This run uses the ASAP7 PDK with modified .lib files. The gates' delay, capacitance and power values were changed, so the results differ from those of the original ASAP7. The other PDK files (.lef, .gds, wire RC) are unchanged.

--- src/rtl/freq_meas_gate_if.sv ---
// Measurement bus of freq_meas_gate: signal under test, run enable and the
// published per-window edge count with its update strobe.
interface freq_meas_gate_if #(
  parameter int COUNT_W = 24
);
  logic               test_clk;
  logic               fmeas_enable;
  logic [COUNT_W-1:0] fmeas_count;
  logic               fmeas_valid;

  modport master (
    output test_clk,
    output fmeas_enable,
    input  fmeas_count,
    input  fmeas_valid
  );

  modport slave (
    input  test_clk,
    input  fmeas_enable,
    output fmeas_count,
    output fmeas_valid
  );
endinterface

--- src/rtl/freq_meas_gate.sv ---
// Gated frequency meter: counts synchronised test_clk rising edges per GATE_CYCLES window.
// Optional macro FREQ_MEAS_SATURATE_EN makes the edge counter saturate instead of wrap.
module freq_meas_gate #(
  parameter int unsigned GATE_CYCLES = 10_000_000,
  parameter int          COUNT_W     = 24,
  parameter int          SYNC_STAGES = 2
) (
  input  logic                   clk,
  input  logic                   reset,
  freq_meas_gate_if.slave        fm
);

  localparam logic [31:0] GATE_LAST = 32'(GATE_CYCLES - 1);

  logic [SYNC_STAGES-1:0] sync_p0;
  logic                   hist_p1;
  logic                   rise_p1;
  logic [31:0]            gate_cnt_p2;
  logic [COUNT_W-1:0]     edge_cnt_p2;
  logic [COUNT_W-1:0]     edge_next;

  function automatic logic [COUNT_W-1:0] edge_inc(input logic [COUNT_W-1:0] cnt,
                                                  input logic               hit);
`ifdef FREQ_MEAS_SATURATE_EN
    if (hit && (cnt != {COUNT_W{1'b1}}))
      return cnt + COUNT_W'(1);
    return cnt;
`else
    return cnt + COUNT_W'(hit);
`endif
  endfunction

  // Stage p0/p1: synchroniser chain plus history flop for edge detection
  always_ff @(posedge clk or negedge reset) begin
    if (!reset) begin
      sync_p0 <= '0;
      hist_p1 <= 1'b0;
    end else begin
      sync_p0 <= {sync_p0[SYNC_STAGES-2:0], fm.test_clk};
      hist_p1 <= sync_p0[SYNC_STAGES-1];
    end
  end

  assign rise_p1   = sync_p0[SYNC_STAGES-1] & ~hist_p1;
  assign edge_next = edge_inc(edge_cnt_p2, rise_p1);

  // Stage p2: gate window and edge accumulation; the last-cycle edge is folded into the result
  always_ff @(posedge clk or negedge reset) begin
    if (!reset) begin
      gate_cnt_p2    <= '0;
      edge_cnt_p2    <= '0;
      fm.fmeas_count <= '0;
      fm.fmeas_valid <= 1'b0;
    end else if (!fm.fmeas_enable) begin
      gate_cnt_p2    <= '0;
      edge_cnt_p2    <= '0;
      fm.fmeas_valid <= 1'b0;
    end else if (gate_cnt_p2 == GATE_LAST) begin
      gate_cnt_p2    <= '0;
      edge_cnt_p2    <= '0;
      fm.fmeas_count <= edge_next;
      fm.fmeas_valid <= 1'b1;
    end else begin
      gate_cnt_p2    <= gate_cnt_p2 + 32'd1;
      edge_cnt_p2    <= edge_next;
      fm.fmeas_valid <= 1'b0;
    end
  end

endmodule

--- src/flat_wrapper.sv ---
// flat-port wrapper written by rule: the top's interface ports become plain ports
module freq_meas_gate_flat 
#(
  parameter int unsigned GATE_CYCLES = 10_000_000,
  parameter int          COUNT_W     = 24,
  parameter int          SYNC_STAGES = 2
)
  (clk, reset, fm_test_clk, fm_fmeas_enable, fm_fmeas_count, fm_fmeas_valid);
  freq_meas_gate_if #(.COUNT_W(COUNT_W)) fm_i ();
  input  logic clk;
  input  logic reset;
  input wire logic [$bits(fm_i.test_clk)-1:0] fm_test_clk;
  input wire logic [$bits(fm_i.fmeas_enable)-1:0] fm_fmeas_enable;
  output wire logic [$bits(fm_i.fmeas_count)-1:0] fm_fmeas_count;
  output wire logic [$bits(fm_i.fmeas_valid)-1:0] fm_fmeas_valid;
  assign fm_i.test_clk = fm_test_clk;
  assign fm_i.fmeas_enable = fm_fmeas_enable;
  assign fm_fmeas_count = fm_i.fmeas_count;
  assign fm_fmeas_valid = fm_i.fmeas_valid;
  freq_meas_gate #(.GATE_CYCLES(GATE_CYCLES), .COUNT_W(COUNT_W), .SYNC_STAGES(SYNC_STAGES)) u_core (.clk(clk), .reset(reset), .fm(fm_i));
endmodule
--- config.mk ---
export PLATFORM = asap7
export DESIGN_NAME = freq_meas_gate_flat
export DESIGN_NICKNAME = d
export VERILOG_FILES = /design/src/rtl/freq_meas_gate_if.sv /design/src/rtl/freq_meas_gate.sv /design/src/flat_wrapper.sv
export SDC_FILE = /design/constraint.sdc
export NUM_CORES = 1
export LEC_CHECK = 0
export BUFFER_PORTS_ARGS = -buffer_cell BUFx2_ASAP7_75t_R
export CAP_MARGIN = 0
export CORE_MARGIN = 1
export CORE_UTILIZATION = 45
export CORNER = WC
export DETAILED_ROUTE_END_ITERATION = 10
export GPL_ROUTABILITY_DRIVEN = 0
export PLACE_DENSITY = 0.66
export SYNTH_ARGS = -nofsm -noshare
export SYNTH_HDL_FRONTEND = slang
export SYNTH_SLANG_ARGS = --single-unit
export WC_NLDM_LIB_FILES = /design/modified/asap7sc7p5t_AO_RVT_SS_nldm_211120.lib /design/modified/asap7sc7p5t_INVBUF_RVT_SS_nldm_220122.lib /design/modified/asap7sc7p5t_OA_RVT_SS_nldm_211120.lib /design/modified/asap7sc7p5t_SIMPLE_RVT_SS_nldm_211120.lib /design/modified/asap7sc7p5t_SEQ_RVT_SS_nldm_220123.lib
--- constraint.sdc ---
# times in ps, capacitances in fF
create_clock -name clk -period 380 [get_ports clk]
set_clock_uncertainty 15 [all_clocks]
set_input_delay 19 -clock clk [delete_from_list [all_inputs] [get_ports clk]]
set_output_delay 19 -clock clk [all_outputs]
set_load 1 [all_outputs]
--- asap7_excerpts/config.mk ---
# Excerpt of asap7/config.mk
# A value set with ?= is a default, which the design's own settings replace.
export DONT_USE_CELLS          = *x1p*_ASAP7* *xp*_ASAP7*
export DONT_USE_CELLS          += SDF* ICG*
export MIN_ROUTING_LAYER       ?= M2
export MIN_CLK_ROUTING_LAYER   ?= M4
export MAX_ROUTING_LAYER       ?= M7
--- asap7_excerpts/tech.lef ---
# Excerpt of asap7/lef/asap7_tech_1x_201209.lef
LAYER M1
  TYPE ROUTING ;
  DIRECTION VERTICAL ;
  PITCH 0.036 ;
  WIDTH 0.018 ;
END M1
LAYER M2
  TYPE ROUTING ;
  DIRECTION HORIZONTAL ;
  WIDTH 0.018 ;
  PITCH 0.045 0.036 ;
END M2
LAYER M3
  TYPE ROUTING ;
  DIRECTION VERTICAL ;
  PITCH 0.036 ;
  WIDTH 0.018 ;
END M3
LAYER M4
  TYPE ROUTING ;
  DIRECTION HORIZONTAL ;
  PITCH 0.048 ;
  WIDTH 0.024 ;
END M4
LAYER M5
  TYPE ROUTING ;
  DIRECTION VERTICAL ;
  PITCH 0.048 ;
  WIDTH 0.024 ;
END M5
LAYER M6
  TYPE ROUTING ;
  DIRECTION HORIZONTAL ;
  PITCH 0.064 ;
  WIDTH 0.032 ;
END M6
LAYER M7
  TYPE ROUTING ;
  DIRECTION VERTICAL ;
  PITCH 0.064 ;
  WIDTH 0.032 ;
  TYPE ROUTING ;
  DIRECTION VERTICAL ;
END M7
# Excerpt of asap7/lef/asap7sc7p5t_28_R_1x_220121a.lef
SITE asap7sc7p5t
  CLASS CORE ;
  SIZE 0.054 BY 0.270 ;
END asap7sc7p5t
--- asap7_excerpts/setRC.tcl ---
# Excerpt of asap7/setRC.tcl
# kohm/um and fF/um, for estimates until the routed wires are extracted.
set_layer_rc -layer M2 -resistance 4.62311E-02 -capacitance 1.84542E-01
set_layer_rc -layer M3 -resistance 3.63251E-02 -capacitance 1.53955E-01
set_layer_rc -layer M4 -resistance 2.03083E-02 -capacitance 1.89434E-01
set_layer_rc -layer M5 -resistance 1.93005E-02 -capacitance 1.71593E-01
set_layer_rc -layer M6 -resistance 1.18619E-02 -capacitance 1.76146E-01
set_layer_rc -layer M7 -resistance 1.25311E-02 -capacitance 1.47030E-01
set_wire_rc -signal -resistance 3.23151E-02 -capacitance 1.73323E-01
set_wire_rc -clock -resistance 5.13971E-02 -capacitance 1.44549E-01
--- asap7_excerpts/modified/cells.lib ---
/* modified .lib (not the original values) */
/* An excerpt, not the whole library; the values are the modified ones that the flow read. Cells:
   for some kinds of gate, the type with the most instances after synthesis of run 1. Some cells of
   the worst setup path after layout of run 1 are included. Delay tables are given for some arcs of
   that path, cut to the rows and columns near its slews and loads. Where several tables fit an
   arc's edges, the slowest sets its delay; tables that set no delay on this path are left out. The
   other tables are samples, cut to their first index points. All files have the units and
   conditions of the first. Everything else is left out. */
/* /design/modified/asap7sc7p5t_AO_RVT_SS_nldm_211120.lib (modified) */
library (asap7sc7p5t_AO_RVT_SS_nldm_211120) {
  delay_model : table_lookup;
  capacitive_load_unit (1,ff);
  leakage_power_unit : "1pW";
  time_unit : "1ps";
  voltage_unit : "1V";
  nom_voltage : 0.63;
  lu_table_template (delay_template_7x7_x1) {
    variable_1 : input_net_transition;
    variable_2 : total_output_net_capacitance;
  }
  cell (AO21x1_ASAP7_75t_R) {
    area : 0.08748;
    leakage_power () {
      value : 1834.91;
    }
    pin (Y) {
      direction : output;
      function : "(A1 * A2) + (B)";
      timing () {
        related_pin : "A1";
        timing_sense : positive_unate;
        timing_type : combinational;
        cell_rise (delay_template_7x7_x1) {
          index_1 ("5, 10");
          index_2 ("0.72, 1.44");
          values ( \
            "15.4542, 18.7427", \
            "16.245, 19.5355" \
          );
        }
      }
    }
    pin (A1) {
      direction : input;
      capacitance : 0.730599;
      rise_capacitance : 0.730599;
      fall_capacitance : 0.720025;
    }
    pin (A2) {
      direction : input;
      capacitance : 0.750118;
      rise_capacitance : 0.74978;
      fall_capacitance : 0.750118;
    }
    pin (B) {
      direction : input;
      capacitance : 0.75138;
      rise_capacitance : 0.745984;
      fall_capacitance : 0.75138;
    }
  }
}
/* /design/modified/asap7sc7p5t_INVBUF_RVT_SS_nldm_220122.lib (modified) */
library (asap7sc7p5t_INVBUF_RVT_SS_nldm_211120) {
  lu_table_template (delay_template_7x7_x1) {
    variable_1 : input_net_transition;
    variable_2 : total_output_net_capacitance;
  }
  cell (BUFx2_ASAP7_75t_R) {
    area : 0.0729;
    leakage_power () {
      value : 2131.07;
    }
    pin (Y) {
      direction : output;
      function : "A";
    }
    pin (A) {
      direction : input;
      capacitance : 0.67871;
      rise_capacitance : 0.67871;
      fall_capacitance : 0.678543;
    }
  }
  cell (BUFx6f_ASAP7_75t_R) {
    area : 0.1458;
    pin (Y) {
      direction : output;
      function : "A";
      timing () {
        related_pin : "A";
        timing_sense : positive_unate;
        timing_type : combinational;
        cell_fall (delay_template_7x7_x1) {
          index_1 ("10, 20, 40, 80");
          index_2 ("5.76, 11.52, 23.04");
          values ( \
            "26.3517, 31.4887, 40.6931", \
            "29.6171, 34.8111, 44.0066", \
            "35.9685, 41.1352, 50.298", \
            "45.5256, 51.0006, 60.3746" \
          );
        }
      }
    }
    pin (A) {
      direction : input;
      capacitance : 1.49978;
      rise_capacitance : 1.49978;
      fall_capacitance : 1.49815;
    }
  }
  cell (INVx1_ASAP7_75t_R) {
    area : 0.04374;
    leakage_power () {
      value : 912.234;
    }
    pin (Y) {
      direction : output;
      function : "!A";
      timing () {
        related_pin : "A";
        timing_sense : negative_unate;
        timing_type : combinational;
        cell_rise (delay_template_7x7_x1) {
          index_1 ("5, 10, 20");
          index_2 ("0.72, 1.44, 2.88");
          values ( \
            "9.43923, 13.8921, 22.6848", \
            "11.1202, 15.6038, 24.4065", \
            "14.4495, 19.0274, 27.8498" \
          );
        }
      }
    }
    pin (A) {
      direction : input;
      capacitance : 0.682944;
      rise_capacitance : 0.682944;
      fall_capacitance : 0.682172;
    }
  }
}
/* /design/modified/asap7sc7p5t_OA_RVT_SS_nldm_211120.lib (modified) */
library (asap7sc7p5t_OA_RVT_SS_nldm_211120) {
  lu_table_template (delay_template_7x7_x1) {
    variable_1 : input_net_transition;
    variable_2 : total_output_net_capacitance;
  }
  cell (OAI21x1_ASAP7_75t_R) {
    area : 0.11664;
    leakage_power () {
      value : 1641.92;
    }
    pin (Y) {
      direction : output;
      function : "(!A1 * !A2) + (!B)";
      timing () {
        related_pin : "A1";
        timing_sense : negative_unate;
        timing_type : combinational;
        cell_rise (delay_template_7x7_x1) {
          index_1 ("5, 10, 20");
          index_2 ("0.72, 1.44, 2.88");
          values ( \
            "8.16053, 10.6857, 15.6584", \
            "8.92237, 11.4355, 16.444", \
            "10.5561, 13.0756, 18.0933" \
          );
        }
      }
    }
    pin (A1) {
      direction : input;
      capacitance : 1.22361;
      rise_capacitance : 1.22361;
      fall_capacitance : 1.21199;
    }
    pin (A2) {
      direction : input;
      capacitance : 1.0405;
      rise_capacitance : 1.0405;
      fall_capacitance : 1.03827;
    }
    pin (B) {
      direction : input;
      capacitance : 1.3894;
      rise_capacitance : 1.3883;
      fall_capacitance : 1.3894;
    }
  }
}
/* /design/modified/asap7sc7p5t_SIMPLE_RVT_SS_nldm_211120.lib (modified) */
library (asap7sc7p5t_SIMPLE_RVT_SS_nldm_211120) {
  lu_table_template (delay_template_7x7_x1) {
    variable_1 : input_net_transition;
    variable_2 : total_output_net_capacitance;
  }
  power_lut_template (power_template_7x7_x1) {
    variable_1 : input_transition_time;
    variable_2 : total_output_net_capacitance;
  }
  cell (AND2x2_ASAP7_75t_R) {
    area : 0.08748;
    pin (Y) {
      direction : output;
      function : "(A * B)";
      timing () {
        related_pin : "B";
        timing_sense : positive_unate;
        timing_type : combinational;
        cell_rise (delay_template_7x7_x1) {
          index_1 ("10, 20");
          index_2 ("1.44, 2.88");
          values ( \
            "19.2674, 22.9608", \
            "21.3606, 25.0438" \
          );
        }
      }
    }
    pin (A) {
      direction : input;
      capacitance : 0.483296;
      rise_capacitance : 0.483296;
      fall_capacitance : 0.472126;
    }
    pin (B) {
      direction : input;
      capacitance : 0.529619;
      rise_capacitance : 0.529079;
      fall_capacitance : 0.529619;
    }
  }
  cell (AND3x1_ASAP7_75t_R) {
    area : 0.08748;
    leakage_power () {
      value : 1899.83;
    }
    pin (Y) {
      direction : output;
      function : "(A * B * C)";
    }
    pin (A) {
      direction : input;
      capacitance : 0.592561;
      rise_capacitance : 0.59081;
      fall_capacitance : 0.592561;
    }
    pin (B) {
      direction : input;
      capacitance : 0.552024;
      rise_capacitance : 0.552024;
      fall_capacitance : 0.542143;
    }
    pin (C) {
      direction : input;
      capacitance : 0.55117;
      rise_capacitance : 0.55117;
      fall_capacitance : 0.53938;
    }
  }
  cell (NAND2x1_ASAP7_75t_R) {
    area : 0.08748;
    leakage_power () {
      value : 948.507;
    }
    pin (Y) {
      direction : output;
      function : "(!A) + (!B)";
      timing () {
        related_pin : "A";
        timing_sense : negative_unate;
        timing_type : combinational;
        cell_rise (delay_template_7x7_x1) {
          index_1 ("5, 10, 20");
          index_2 ("0.72, 1.44");
          values ( \
            "9.35964, 12.3275", \
            "10.3877, 13.381", \
            "12.5998, 15.5749" \
          );
        }
      }
    }
    pin (A) {
      direction : input;
      capacitance : 1.07288;
      rise_capacitance : 1.07288;
      fall_capacitance : 1.03521;
    }
    pin (B) {
      direction : input;
      capacitance : 1.07236;
      rise_capacitance : 1.07225;
      fall_capacitance : 1.07236;
    }
  }
  cell (NOR2x1_ASAP7_75t_R) {
    area : 0.08748;
    leakage_power () {
      value : 2137;
    }
    pin (Y) {
      direction : output;
      function : "(!A * !B)";
      timing () {
        related_pin : "A";
        timing_sense : negative_unate;
        timing_type : combinational;
        cell_rise (delay_template_7x7_x1) {
          index_1 ("5, 10");
          index_2 ("0.72, 1.44");
          values ( \
            "12.4108, 16.5494", \
            "13.8634, 18.0326" \
          );
        }
      }
    }
    pin (A) {
      direction : input;
      capacitance : 0.996617;
      rise_capacitance : 0.967878;
      fall_capacitance : 0.996617;
    }
    pin (B) {
      direction : input;
      capacitance : 1.01299;
      rise_capacitance : 1.01299;
      fall_capacitance : 1.01117;
    }
  }
  cell (OR3x1_ASAP7_75t_R) {
    area : 0.08748;
    pin (Y) {
      direction : output;
      function : "(A) + (B) + (C)";
      timing () {
        related_pin : "B";
        timing_sense : positive_unate;
        timing_type : combinational;
        cell_fall (delay_template_7x7_x1) {
          index_1 ("10, 20, 40, 80");
          index_2 ("0.72, 1.44");
          values ( \
            "37.8603, 42.6578", \
            "39.6889, 44.4913", \
            "43.4755, 48.2906", \
            "49.9993, 55.0079" \
          );
        }
      }
    }
    pin (A) {
      direction : input;
      capacitance : 0.724916;
      rise_capacitance : 0.724916;
      fall_capacitance : 0.723939;
    }
    pin (B) {
      direction : input;
      capacitance : 0.674392;
      rise_capacitance : 0.665688;
      fall_capacitance : 0.674392;
    }
    pin (C) {
      direction : input;
      capacitance : 0.67508;
      rise_capacitance : 0.663287;
      fall_capacitance : 0.67508;
    }
  }
  cell (OR4x1_ASAP7_75t_R) {
    area : 0.10206;
    leakage_power () {
      value : 878.008;
    }
    pin (Y) {
      direction : output;
      function : "(A) + (B) + (C) + (D)";
      internal_power () {
        related_pin : "D";
        rise_power (power_template_7x7_x1) {
          index_1 ("5, 10");
          index_2 ("0.72, 1.44, 2.88");
          values ( \
            "0.0470316, 0.0486649, 0.0500022", \
            "0.0459758, 0.047572, 0.0489943" \
          );
        }
      }
    }
    pin (A) {
      direction : input;
      capacitance : 0.731264;
      rise_capacitance : 0.731264;
      fall_capacitance : 0.727544;
    }
    pin (B) {
      direction : input;
      capacitance : 0.673042;
      rise_capacitance : 0.664595;
      fall_capacitance : 0.673042;
    }
    pin (C) {
      direction : input;
      capacitance : 0.667726;
      rise_capacitance : 0.65729;
      fall_capacitance : 0.667726;
    }
    pin (D) {
      direction : input;
      capacitance : 0.692929;
      rise_capacitance : 0.680184;
      fall_capacitance : 0.692929;
    }
  }
  cell (TIEHIx1_ASAP7_75t_R) {
    area : 0.04374;
    leakage_power () {
      value : 1.51222;
    }
    pin (H) {
      direction : output;
      function : "1";
    }
  }
  cell (XOR2x2_ASAP7_75t_R) {
    area : 0.16038;
    leakage_power () {
      value : 4476.48;
    }
    pin (Y) {
      direction : output;
      function : "(A * !B) + (!A * B)";
      timing () {
        related_pin : "B";
        timing_sense : negative_unate;
        timing_type : combinational;
        when : "A";
        cell_rise (delay_template_7x7_x1) {
          index_1 ("10, 20, 40, 80");
          index_2 ("1.44, 2.88");
          values ( \
            "37.3214, 41.8049", \
            "39.9688, 44.4561", \
            "44.95, 49.4249", \
            "52.3785, 56.8422" \
          );
        }
      }
      internal_power () {
        related_pin : "B";
        when : "!A";
        rise_power (power_template_7x7_x1) {
          index_1 ("5, 10, 20");
          index_2 ("1.44, 2.88, 5.76");
          values ( \
            "0.144014, 0.148419, 0.15337", \
            "0.14313, 0.147357, 0.152348", \
            "0.141935, 0.145994, 0.15089" \
          );
        }
      }
    }
    pin (A) {
      direction : input;
      capacitance : 1.14379;
      rise_capacitance : 1.05773;
      fall_capacitance : 1.14379;
    }
    pin (B) {
      direction : input;
      capacitance : 1.21656;
      rise_capacitance : 1.21656;
      fall_capacitance : 1.20576;
    }
  }
}
/* /design/modified/asap7sc7p5t_SEQ_RVT_SS_nldm_220123.lib (modified) */
library (asap7sc7p5t_SEQ_RVT_SS_nldm_220123) {
  lu_table_template (delay_template_7x7) {
    variable_1 : input_net_transition;
    variable_2 : total_output_net_capacitance;
  }
  power_lut_template (passive_power_template_7x1) {
    variable_1 : input_transition_time;
  }
  cell (DFFASRHQNx1_ASAP7_75t_R) {
    area : 0.37908;
    leakage_power () {
      value : 4805.27;
    }
    pin (QN) {
      direction : output;
      function : "IQN";
      timing () {
        related_pin : "CLK";
        timing_sense : non_unate;
        timing_type : rising_edge;
        cell_fall (delay_template_7x7) {
          index_1 ("10, 20, 40");
          index_2 ("1.44, 2.88");
          values ( \
            "51.2689, 59.22", \
            "53.3286, 61.2825", \
            "57.195, 65.1543" \
          );
        }
      }
    }
    pin (CLK) {
      direction : input;
      capacitance : 0.47738;
      rise_capacitance : 0.47738;
      fall_capacitance : 0.476736;
      internal_power () {
        when : "(!D * !RESETN * !SETN * !QN)";
        rise_power (passive_power_template_7x1) {
          index_1 ("5, 10");
          values ( \
            "0.212268, 0.210696" \
          );
        }
      }
    }
    pin (D) {
      direction : input;
      capacitance : 0.580592;
      rise_capacitance : 0.580592;
      fall_capacitance : 0.573862;
    }
    pin (RESETN) {
      direction : input;
      capacitance : 0.774428;
      rise_capacitance : 0.774428;
      fall_capacitance : 0.771173;
    }
    pin (SETN) {
      direction : input;
      capacitance : 1.12905;
      rise_capacitance : 1.12905;
      fall_capacitance : 1.12849;
    }
    ff (IQN,IQNN) {
      clear : "!SETN";
      clocked_on : "CLK";
      next_state : "!D";
      preset : "!RESETN";
    }
  }
}
Results with the modified .lib:
# == Use of the excerpt's cells after synthesis of run 1 ==
# synth_cells_by_type
lib_cell,n,area_um2
DFFASRHQNx1,84,31.843
INVx1,33,1.443
OR4x1,31,3.164
AND3x1,27,2.362
AO21x1,25,2.187
OR3x1,22,1.925
OAI21x1,21,2.449
AND2x2,20,1.750
XOR2x2,16,2.566
NAND2x1,14,1.225
NOR2x1,13,1.137
BUFx2,10,0.729
BUFx6f,2,0.292
TIEHIx1,1,0.044
other types (19),71,8.121
total,390,61.236

# == Cell delays on the worst setup path of the routed design of run 1 ==
# Extracted parasitics: loads include the wires, and delays are computed at the effective capacitance, not at the whole load.
# layout_path_start
path_kind,flip-flop to flip-flop
launch_clock_arrival_ps,90.0
# layout_arcs
lib_cell,pins,edge_in_out,wire_delay_in_ps,input_slew_ps,fanout,load_cap_fF,cell_delay_ps,out_arrival_ps
DFFASRHQNx1,CLK->QN,rise->fall,0.0,37.3,3,2.83,64.3,154.2
OR3x1,B->Y,fall->fall,0.2,33.5,1,0.76,42.5,196.9
OR4x1,D->Y,fall->fall,0.1,16.5,1,1.62,58.0,254.9
BUFx6f,A->Y,fall->fall,0.1,28.4,19,16.23,39.2,294.2
OR5x1,D->Y,fall->fall,4.0,36.8,1,1.30,70.5,368.7
XOR2x2,B->Y,fall->rise,0.1,28.4,2,1.27,41.5,410.3
AND2x2,B->Y,rise->rise,0.0,13.9,1,0.61,18.0,428.3
# layout_capture
t_arrival_ps,428.3
t_required_ps,437.3
path_slack_ps,9.0

Results with the modified .lib:
==> metrics.yaml, run 1 <==
status:
  outcome: "finished, final reports clean"
worst_setup_path:
  slowest_delay_ps: 71
  reg2reg_from: "u_core.edge_cnt_p2[3]"
  crit_chain: "OR3x1 > OR4x1 > BUFx6f > OR5x1 > XOR2x2 > AND2x2"
  cp-end-kind: "flop"
  start_kind: "flop"
  crit_type: "reg -> reg"
  worstPathRequired_ps: 437
  slowest_stage: "OR5x1"
  reg2reg_slack_ps: 9
  critPathBufInv: 1
  crit-reg2reg-capture: "u_core.edge_cnt_p2[20]"
  reg2regPathDepth: 6
  crit_fanout: 19
  crit_family: "simple AND/OR/NAND/NOR gates"
  cp.arrival_ps: 428
global_routing:
  use_m3: 0.1519
  grt_util_m4: 0.01719
  grt_max_degree: 44
  grt_pass1_wl_mm: 1.765
  track_usage: 0.07438
  grt-busiest-layer: "M2"
  first_global_vias: 3723
  gr-total-overflow: 0
  use_m2: 0.1737
logic_synthesis:
  synthTopCellsByArea: "DFFASRHQNx1, OR4x1, XOR2x2"
  syn_inst: 390
  synth_top_cell_area_share: 0.5200
  synth-seq-cells: 84
  synth_area_um2: 61.24
  synth.distinct_cells: 33
  synth_area_leader_cell: "DFFASRHQNx1"
  ys_seq_area_frac: 0.5200
  yosys_warnings: 1
  postSynthAreaPerCell_um2: 0.1570
sta:
  hold_viol: 0
  worst_pin_slew_ps: 157.0
  fin_crit_ps: 371.0
  finalSetupViolations: 0
  slew_headroom: 0.5094
  finalSetupTns_ps: 0
  final_max_slew_viol_count: 0
  grt_setup_unrepaired: "no"
  fmaxAchievable_ghz: 2.695
  fin_crit_sh: 0.9763
cells_and_area:
  n_antenna_cell: 0
  area_delta_synth_final_pct: 18.36
  final_nets: 532
  fill_cells: 692
  drive_gt1_frac: 0.3008
  final_cell_area_um2: 72.48
worst_hold_path:
  holdPathEnd: "u_core.gate_cnt_p2[11]"
  hold_depth: 4
  min_path_type: "in -> reg"
  hold_path_startpoint: "fm_fmeas_enable"
pwr:
  p_seq_frac: 0.453
  p_int_w: 0.0001765
  comb_power_share: 0.075
  p_switching_w: 0.00009054
  leakage_nw: 861.9
  power_density_mw_per_mm2: 3696
  p_clk_frac: 0.472
  netSwitchingFraction: 0.3380
  peakVddDrop_mv: 1.549
detailed_routing:
  wl_per_cell_um: 1.735
  drtPass1Iterations: 3
  viasPerCell: 6.472
  dr.first_iter.drc_count: 137
  drt_wl_total_mm: 1.069
  vias: 3987
  antenna_left: 0
  drcViolationCount: 0
placed_design:
  place_area_um2: 69.91
  dp_hpwl_um: 757.9
  io_buffers: 28
floorplan:
  core_area_um2: 131.7
  num_rows: 42
  die_w_um: 13.67
  initial_core_util: 0.4651
  ios: 29
  die_area_um2: 186.7
  die_height_um: 13.67
clock_network:
  clock-sinks: 84
  cts_buffer_depth: 2
  clk_pin_slew_ps: 37
  cts_root_buf: "BUFx4"
  cts_tree: "built"
  clock_latency_ps: 90
  htreeDepth: 3
  numCtsBuffers: 9
  cts_setup_buffers: 0
  hold_buffers: 9
flow_run:
  maxCapViolCount: 0
==> metrics by stage <==
stage | hold slack [ps] | util | setup slack, ps | cells | total power (W)
finish | 5.366 | 0.5505 | 8.997 | 616 | 0.0002679
global route | 3.584 | 0.5505 | 0.4689 | 616 | 0.0002778
CTS | 4.266 | 0.5505 | 10.22 | 616 | 0.0002702
detailed placement | 16.23 | 0.5310 | 16.74 | 592 | 0.0001437
global placement | 16.33 | 0.5310 | 19.57 | 592 | 0.0001434
floorplan | -11.82 | - | 5.085 | 473 | 0.0001368
==> synthesized netlist by cell type, drive strengths merged <==
master      n
TIEHI       1
OA211       2
DFFASRHQN  84
AND2       21
AND5        2
OA21       10
AOI211      1
OAI21      21
OR5         6
AND4        4
INV        34
OR4        33
BUF        18
NOR2       13
OR2        15
AOI21       4
OR3        24
AO21       25
XNOR2      10
NAND2      15
XOR2       16
AND3       29
NOR3        2
==> placed cells by master (no fill, tap or decap), types with 4 or more instances in the layout <==
master | Yosys | routed
BUFx2 | 10 | 56
OR2x2 | 11 | 11
AND4x1 | 4 | 4
AO21x1 | 25 | 25
OR2x4 | 4 | 4
AOI21x1 | 4 | 4
XNOR2x2 | 10 | 10
OR4x1 | 31 | 31
OAI21x1 | 21 | 21
INVx1 | 33 | 33
OR5x1 | 5 | 5
BUFx4 | 0 | 10
NAND2x1 | 14 | 14
TIEHIx1 | 1 | 84
BUFx6f | 2 | 5
AND3x1 | 27 | 27
OR3x1 | 22 | 22
XOR2x2 | 16 | 16
DFFASRHQNx1 | 84 | 84
NOR2x1 | 13 | 13
AND2x2 | 20 | 20
OA21x2 | 10 | 10
==> layer usage <==
metal / vias to the layer above / wire, um
M7: - / 0
M6: 0 / 0
M5: 0 / 25
M4: 27 / 83
M3: 193 / 542
M2: 2237 / 418
M1: 1530 / -
==> registers in the layout, summed over array words and instances, names as in the netlist <==
register / count
u_core.fm.fmeas_count: 24
u_core.gate_cnt_p2: 32
u_core.fm.fmeas_valid: 1
u_core.hist_p1: 1
u_core.edge_cnt_p2: 24
u_core.sync_p0: 2
==> worst max-delay path by stage <==
stage,start,endpoint,depth (start not counted)
global route,u_core.edge_cnt_p2[3],u_core.edge_cnt_p2[20],6
finish,u_core.edge_cnt_p2[3],u_core.edge_cnt_p2[20],6
floorplan,u_core.gate_cnt_p2[0],u_core.gate_cnt_p2[16],6
global placement,u_core.edge_cnt_p2[3],u_core.edge_cnt_p2[20],6
detailed placement,u_core.edge_cnt_p2[3],u_core.edge_cnt_p2[20],6
CTS,u_core.edge_cnt_p2[3],u_core.edge_cnt_p2[20],6
==> logic make-up (layout without fill, tap and decap cells) <==
group,count (synthesis),in the layout,share of synthesized area
xor+xnor,26,26,0.06810
simple gates,164,164,0.2548
buf+inv,52,111,0.04976
flops,84,84,0.5200
other cells,1,84,0.0007143
compound gates,63,63,0.1067
==> tightest hold or removal path: stages <==
cell and delay (ps):
BUFx2 21, BUFx2 32, BUFx2 37, AND3x1 17
==> layout make-up <==
class | count | area (um^2) | area share
tap | 84 | 2.449 | 0.03380
multi-input combinational | 253 | 26.30 | 0.3629
clock buffer | 14 | 1.720 | 0.02374
timing repair buffer | 62 | 4.899 | 0.06759
inverter | 34 | 1.502 | 0.02072
tie | 84 | 3.674 | 0.05069
sequential | 84 | 31.84 | 0.4393
clock inverter | 1 | 0.08748 | 0.001207
==> power by group through the flow <==
stage | logic [W] | registers, W | clock network (W)
after floorplan | 0.0000110 | 0.000126 | 0
after global placement | 0.0000183 | 0.000125 | 0
after detailed placement | 0.0000186 | 0.000125 | 0
after CTS | 0.0000200 | 0.000121 | 0.000129
after global routing | 0.0000217 | 0.000121 | 0.000135
final | 0.0000200 | 0.000121 | 0.000126
Power figures use the tool's default switching activity.
==> run 2: changes to the inputs <==
SETUP_SLACK_MARGIN = 30.0   (was not set)
Results with the modified .lib:
==> run 2 against run 1 <==
Flip-flop and latch count unchanged; cell area is 1.4% higher; clock power hardly changed; clock-buffer cell count decreased by 2; routed wire length increased by 0.75%; sequential share of layout area fell by 0.63 points; worst setup slack improved by 1.8 ps; maximum frequency up 0.48%; via count up 2.6%; global-route usage up 0.076 points; critical endpoint is now u_core.edge_cnt_p2[18]; combinational power hardly changed; core utilization up 0.80 points.
==> metrics.yaml, run 2 (synthesis results as in run 1) <==
global_routing:
  grt_pass1_wl_mm: 1.780  # +0.85%
  first_global_vias: 3773  # +1.3%
  gr-total-overflow: 0  # unchanged
  track_usage: 0.07513  # +0.0007573
  grt_max_degree: 48  # +9.1%
cells_and_area:
  n_antenna_cell: 0  # unchanged
  largest_reg_flops: 32  # unchanged
  final_nets: 545  # +2.4%
  final_cell_mix: "DFFASRHQNx1, TIEHIx1, BUFx2"
  area_delta_synth_final_pct: 20.07
  regMostFlops: "u_core.gate_cnt_p2"
  reg.largest.list: "u_core.gate_cnt_p2 x32, u_core.edge_cnt_p2 x24, u_core.fm.fmeas_count x24"
  drive_gt1_frac: 0.3187  # +0.01793
floorplan:
  initial_core_util: 0.4651  # unchanged
  num_rows: 42  # unchanged
  die_height_um: 13.67  # unchanged
  core_area_um2: 131.7  # unchanged
  die_w_um: 13.67  # unchanged
  die_area_um2: 186.7  # unchanged
  ios: 29  # unchanged
detailed_routing:
  vias: 4090  # +2.6%
  drt-m2-wl_um: 421  # +0.72%
  drcViolationCount: 0  # unchanged
  wl_m3_um: 559  # +3.1%
  drtPass1Iterations: 3  # unchanged
  wl_per_cell_um: 1.710  # -1.5%
  wl_m4_um: 68  # -18%
  antenna_left: 0  # unchanged
  drt_wl_total_mm: 1.077  # +0.75%
  dr.first_iter.drc_count: 106  # -23%
  viasPerCell: 6.492  # +0.30%
clock_network:
  clock-sinks: 84  # unchanged
  clock_latency_ps: 91  # about the same
  clk_pin_slew_ps: 40  # +3 ps
  numCtsBuffers: 9  # unchanged
  htreeDepth: 3  # unchanged
  cts_root_buf: "BUFx4"
  cts_tree: "built"
  cts_buffer_depth: 2  # unchanged
worst_setup_path:
  worstPathRequired_ps: 439  # +2 ps
  cp.arrival_ps: 428  # about the same
  reg2regPathDepth: 6  # unchanged
  start_kind: "flop"
  reg2reg_from: "u_core.edge_cnt_p2[4]"
  crit_family: "simple AND/OR/NAND/NOR gates"
  crit-reg2reg-capture: "u_core.edge_cnt_p2[18]"
  slowest_delay_ps: 67  # -4 ps
  reg2reg_slack_ps: 11  # +2 ps
  slowest_stage: "OR4x1"
  crit_fanout: 8  # -11
  critPathBufInv: 1  # unchanged
  cpMostUsedCell: "OR4x1"
  crit_chain: "OR3x1 > OR4x1 > BUFx2 > OR4x1 > XOR2x2 > AND2x2"
  cp-end-kind: "flop"
  crit_type: "reg -> reg"
sta:
  final_max_slew_viol_count: 0  # unchanged
  hold_viol: 0  # unchanged
  grt_setup_unrepaired: "yes"
  worst_pin_slew_ps: 161.2  # +4.208 ps
  finalSetupViolations: 0  # unchanged
  finalSetupTns_ps: 0  # unchanged
  fmaxAchievable_ghz: 2.708  # +0.48%
  fin_crit_ps: 369.2  # -1.790 ps
  slew_headroom: 0.4962  # -0.01315
  fin_crit_sh: 0.9716  # -0.004710
placed_design:
  io_buffers: 28  # unchanged
  dp_hpwl_um: 745.5  # -1.6%
flow_run:
  maxCapViolCount: 0  # unchanged
pwr:
  power_w: 0.0002669  # -0.37%
  leakage_nw: 881.3  # +2.2%
  power_density_mw_per_mm2: 3630  # -1.8%
  peakVddDrop_mv: 1.824  # +18%
worst_hold_path:
  min_path_type: "in -> async"
status:
  outcome: "finished, final reports clean"
run 2: power breakdown:
| part | total [W] | internal, W | switching (W) |
|---|---|---|---|
| Sequential | 0.000121 | 0.000120 | 0.000000691 |
| Clock | 0.000126 | 0.0000474 | 0.0000782 |
| Combinational | 0.0000202 | 0.00000406 | 0.0000154 |
| Total | 0.000267 | 0.000172 | 0.0000943 |
run 2: repair_timing:
action | 4_1_cts | 5_1_grt
setup buffers | 3 | 6
setup endpoints to repair | 45 | 44
gates cloned | 1 | 1
hold buffers | 11 | 0
pin swaps | 5 | 4
endpoints found under the hold margin | 54 | 0
run 2: worst max-delay path by stage:
| stage | startpoint | to | slack (ps) | cells after the start |
|---|---|---|---|---|
| 4_1_cts | u_core.gate_cnt_p2[0] | u_core.gate_cnt_p2[30] | 10 | 5 |
| 3_5_place_dp | u_core.gate_cnt_p2[4] | u_core.gate_cnt_p2[30] | 17 | 5 |
| 2_1_floorplan | u_core.gate_cnt_p2[1] | u_core.gate_cnt_p2[16] | 11 | 6 |
| 5_1_grt | u_core.edge_cnt_p2[4] | u_core.edge_cnt_p2[20] | 3 | 6 |
| 6_report | u_core.edge_cnt_p2[4] | u_core.edge_cnt_p2[18] | 11 | 6 |
| 3_3_place_gp | u_core.gate_cnt_p2[4] | u_core.gate_cnt_p2[31] | 18 | 5 |
run 2: cell type report:
| type | count | area [um^2] |
|---|---|---|
| timing repair buffer | 74 | 5.759 |
| tie | 84 | 3.674 |
| clock buffer | 12 | 1.443 |
| multi-input combinational | 254 | 26.51 |
| tap | 84 | 2.449 |
| fill | 683 | 58.13 |
| clock inverter | 4 | 0.3499 |
| inverter | 34 | 1.502 |
| sequential | 84 | 31.84 |
run 2: routing by layer:
layer	track usage	vias up	share of wire
M7	0	-	0
M1	-	1558	-
M6	0	0	0
M2	0.1723	2340	0.39
M4	0.01937	27	0.063
M3	0.1539	165	0.52
M5	0.02296	0	0.026
run 2: through the flow:
stage	hold slack [ps]	utilization	setup slack, ps	cells	area (um^2)
finish	2.486	0.5585	10.79	630	73.53
global route	0.9072	0.5585	2.749	630	73.53
CTS	1.436	0.5543	10.32	623	72.97
detailed placement	16.37	0.5306	16.62	592	69.85
global placement	16.33	0.5306	18.18	592	69.85
floorplan	-11.82	-	11.47	473	64.90
run 2: tightest hold or removal path, stage by stage:
cell and delay (ps):
BUFx2 18, BUFx2 21, BUFx4 34, BUFx6f 41
==> run 3: changes to the inputs <==
MAX_ROUTING_LAYER = M5   (was not set)
Results with the modified .lib:
==> run 3 against run 2 <==
Global-route usage up 2.3 points; worst hold slack better by 14 ps; critical path depth is 1 lower; critical path type unchanged.
==> metrics.yaml, run 3 (synthesis results as in run 1) <==
status:
  outcome: "finished, final reports clean"
worst_hold_path:
  min_path_type: "in -> reg"
floorplan:
  die_area_um2: 186.7  # unchanged
  core_area_um2: 131.7  # unchanged
  initial_core_util: 0.4651  # unchanged
  die_w_um: 13.67  # unchanged
  die_height_um: 13.67  # unchanged
  num_rows: 42  # unchanged
  ios: 29  # unchanged
sta:
  fmaxAchievable_ghz: 2.702  # -0.26%
  hold_viol: 0  # unchanged
  worst_pin_slew_ps: 159.9  # -1.354 ps
  grt_setup_unrepaired: "yes"
  slew_headroom: 0.5004  # +0.004230
  fin_crit_sh: 0.9741  # +0.002488
  final_max_slew_viol_count: 0  # unchanged
  fin_crit_ps: 370.2  # +0.9455 ps
  finalSetupTns_ps: 0  # unchanged
  finalSetupViolations: 0  # unchanged
global_routing:
  gr-total-overflow: 0  # unchanged
  track_usage: 0.09831  # +0.02318
  grt_pass1_wl_mm: 1.778  # -0.11%
  first_global_vias: 3792  # +0.50%
  grt_max_degree: 48  # unchanged
placed_design:
  io_buffers: 28  # unchanged
  place_inst: 592  # unchanged
  dp_hpwl_um: 753.1  # +1.0%
pwr:
  leakage_nw: 880.1  # -0.13%
  netSwitchingFraction: 0.3569  # +0.003533
  peakVddDrop_mv: 2.109  # +16%
  power_density_mw_per_mm2: 3629  # about the same
  p_seq_frac: 0.455  # about the same
  p_switching_w: 0.00009509  # +0.84%
  comb_power_share: 0.076  # about the same
  p_clk_frac: 0.469  # -0.002
  p_int_w: 0.0001705  # -0.71%
worst_setup_path:
  reg2reg_slack_ps: 10  # about the same
  worstPathRequired_ps: 436  # -3 ps
  crit_fanout: 8  # unchanged
  cp-end-kind: "flop"
  crit_type: "reg -> reg"
  start_kind: "flop"
  cp.arrival_ps: 426  # -2 ps
cells_and_area:
  regMostFlops: "u_core.gate_cnt_p2"
  reg.largest.list: "u_core.gate_cnt_p2 x32, u_core.edge_cnt_p2 x24, u_core.fm.fmeas_count x24"
  n_antenna_cell: 0  # unchanged
  largest_reg_flops: 32  # unchanged
  final_cells: 628  # -0.32%
  final_nets: 543  # -0.37%
  drive_gt1_frac: 0.3162  # -0.002505
  area_delta_synth_final_pct: 19.90
  final_cell_mix: "DFFASRHQNx1, TIEHIx1, BUFx2"
clock_network:
  clk_pin_slew_ps: 38  # -2 ps
  numCtsBuffers: 9  # unchanged
  htreeDepth: 3  # unchanged
  clock-sinks: 84  # unchanged
  cts_root_buf: "BUFx4"
  clock_latency_ps: 91  # about the same
  cts_tree: "built"
  cts_buffer_depth: 2  # unchanged
detailed_routing:
  antenna_left: 0  # unchanged
  drcViolationCount: 0  # unchanged
  vias: 4083  # -0.17%
  wl_per_cell_um: 1.709  # about the same
  dr.first_iter.drc_count: 70  # -34%
  drt_wl_total_mm: 1.073  # -0.37%
  drtPass1Iterations: 3  # unchanged
  viasPerCell: 6.502  # +0.15%
flow_run:
  maxCapViolCount: 0  # unchanged
==> run 3: worst max-delay path, stage by stage, from the launching register on <==
cell         delay, ps
DFFASRHQNx1         58
OR5x2              100
OR4x2               75
OR3x2               57
BUFx3               33
AOI21x1             11
==> run 3: final timing paths <==
path | startpoint | end | depth (start not counted)
worst max-delay path | u_core.gate_cnt_p2[0] | u_core.gate_cnt_p2[30] | 5
worst min-delay path | fm_test_clk | u_core.sync_p0[0] | 5
worst max register to register | u_core.gate_cnt_p2[0] | u_core.gate_cnt_p2[30] | 5
worst min register to register | u_core.sync_p0[0] | u_core.sync_p0[1] | 1
max in group asynchronous | reset | u_core.gate_cnt_p2[25] | 5
min in group asynchronous | reset | u_core.edge_cnt_p2[7] | 5
==> run 3: what timing repair did <==
action                                  CTS  global route
hold endpoints to repair                 54             3
gates cloned                              1             0
hold buffers                             11             1
pin swaps                                 4             5
endpoints found under the setup margin   42            48
setup buffers                             0             7
==> run 3: power by group through the flow <==
stage | logic [W] | clock network [W] | registers [W]
6_report | 0.0000204 | 0.000125 | 0.000121
5_1_grt | 0.0000220 | 0.000133 | 0.000121
2_1_floorplan | 0.0000110 | 0 | 0.000126
3_5_place_dp | 0.0000186 | 0 | 0.000125
3_3_place_gp | 0.0000183 | 0 | 0.000125
4_1_cts | 0.0000201 | 0.000127 | 0.000121
==> run 3: metal layers <==
metal	up-vias	share of wire	track usage	wire [um]
M3	188	0.52	0.1557	556
M4	24	0.068	0.01828	73
M5	0	0.023	0.02296	25
M1	1554	-	-	-
M7	-	0	-	0
M6	0	0	-	0
M2	2317	0.39	0.1717	417
==> run 3: cell type report <==
type / instances / area [um^2]
inverters: 34 / 1.502
clock inverters: 4 / 0.3499
tie cells: 84 / 3.674
fillers: 673 / 58.23
clock buffers: 12 / 1.414
flip-flops and latches: 84 / 31.84
well taps: 84 / 2.449
multi-input cells: 254 / 26.59
repair buffers: 72 / 5.599
==> run 3: metrics by stage <==
stage / setup WS [ps] / utilization / hold WS, ps / power (W) / instance area [um^2]
after detailed placement: 15.83 / 0.5306 / 16.25 / 0.0001436 / 69.85
after CTS: 9.966 / 0.5524 / 0.1849 / 0.0002679 / 72.73
final: 9.841 / 0.5577 / 16.16 / 0.0002664 / 73.42
after global placement: 17.85 / 0.5306 / 16.31 / 0.0001434 / 69.85
after floorplan: 11.47 / - / -11.82 / 0.0001368 / 64.90
after global routing: 5.842 / 0.5577 / 11.22 / 0.0002760 / 73.42
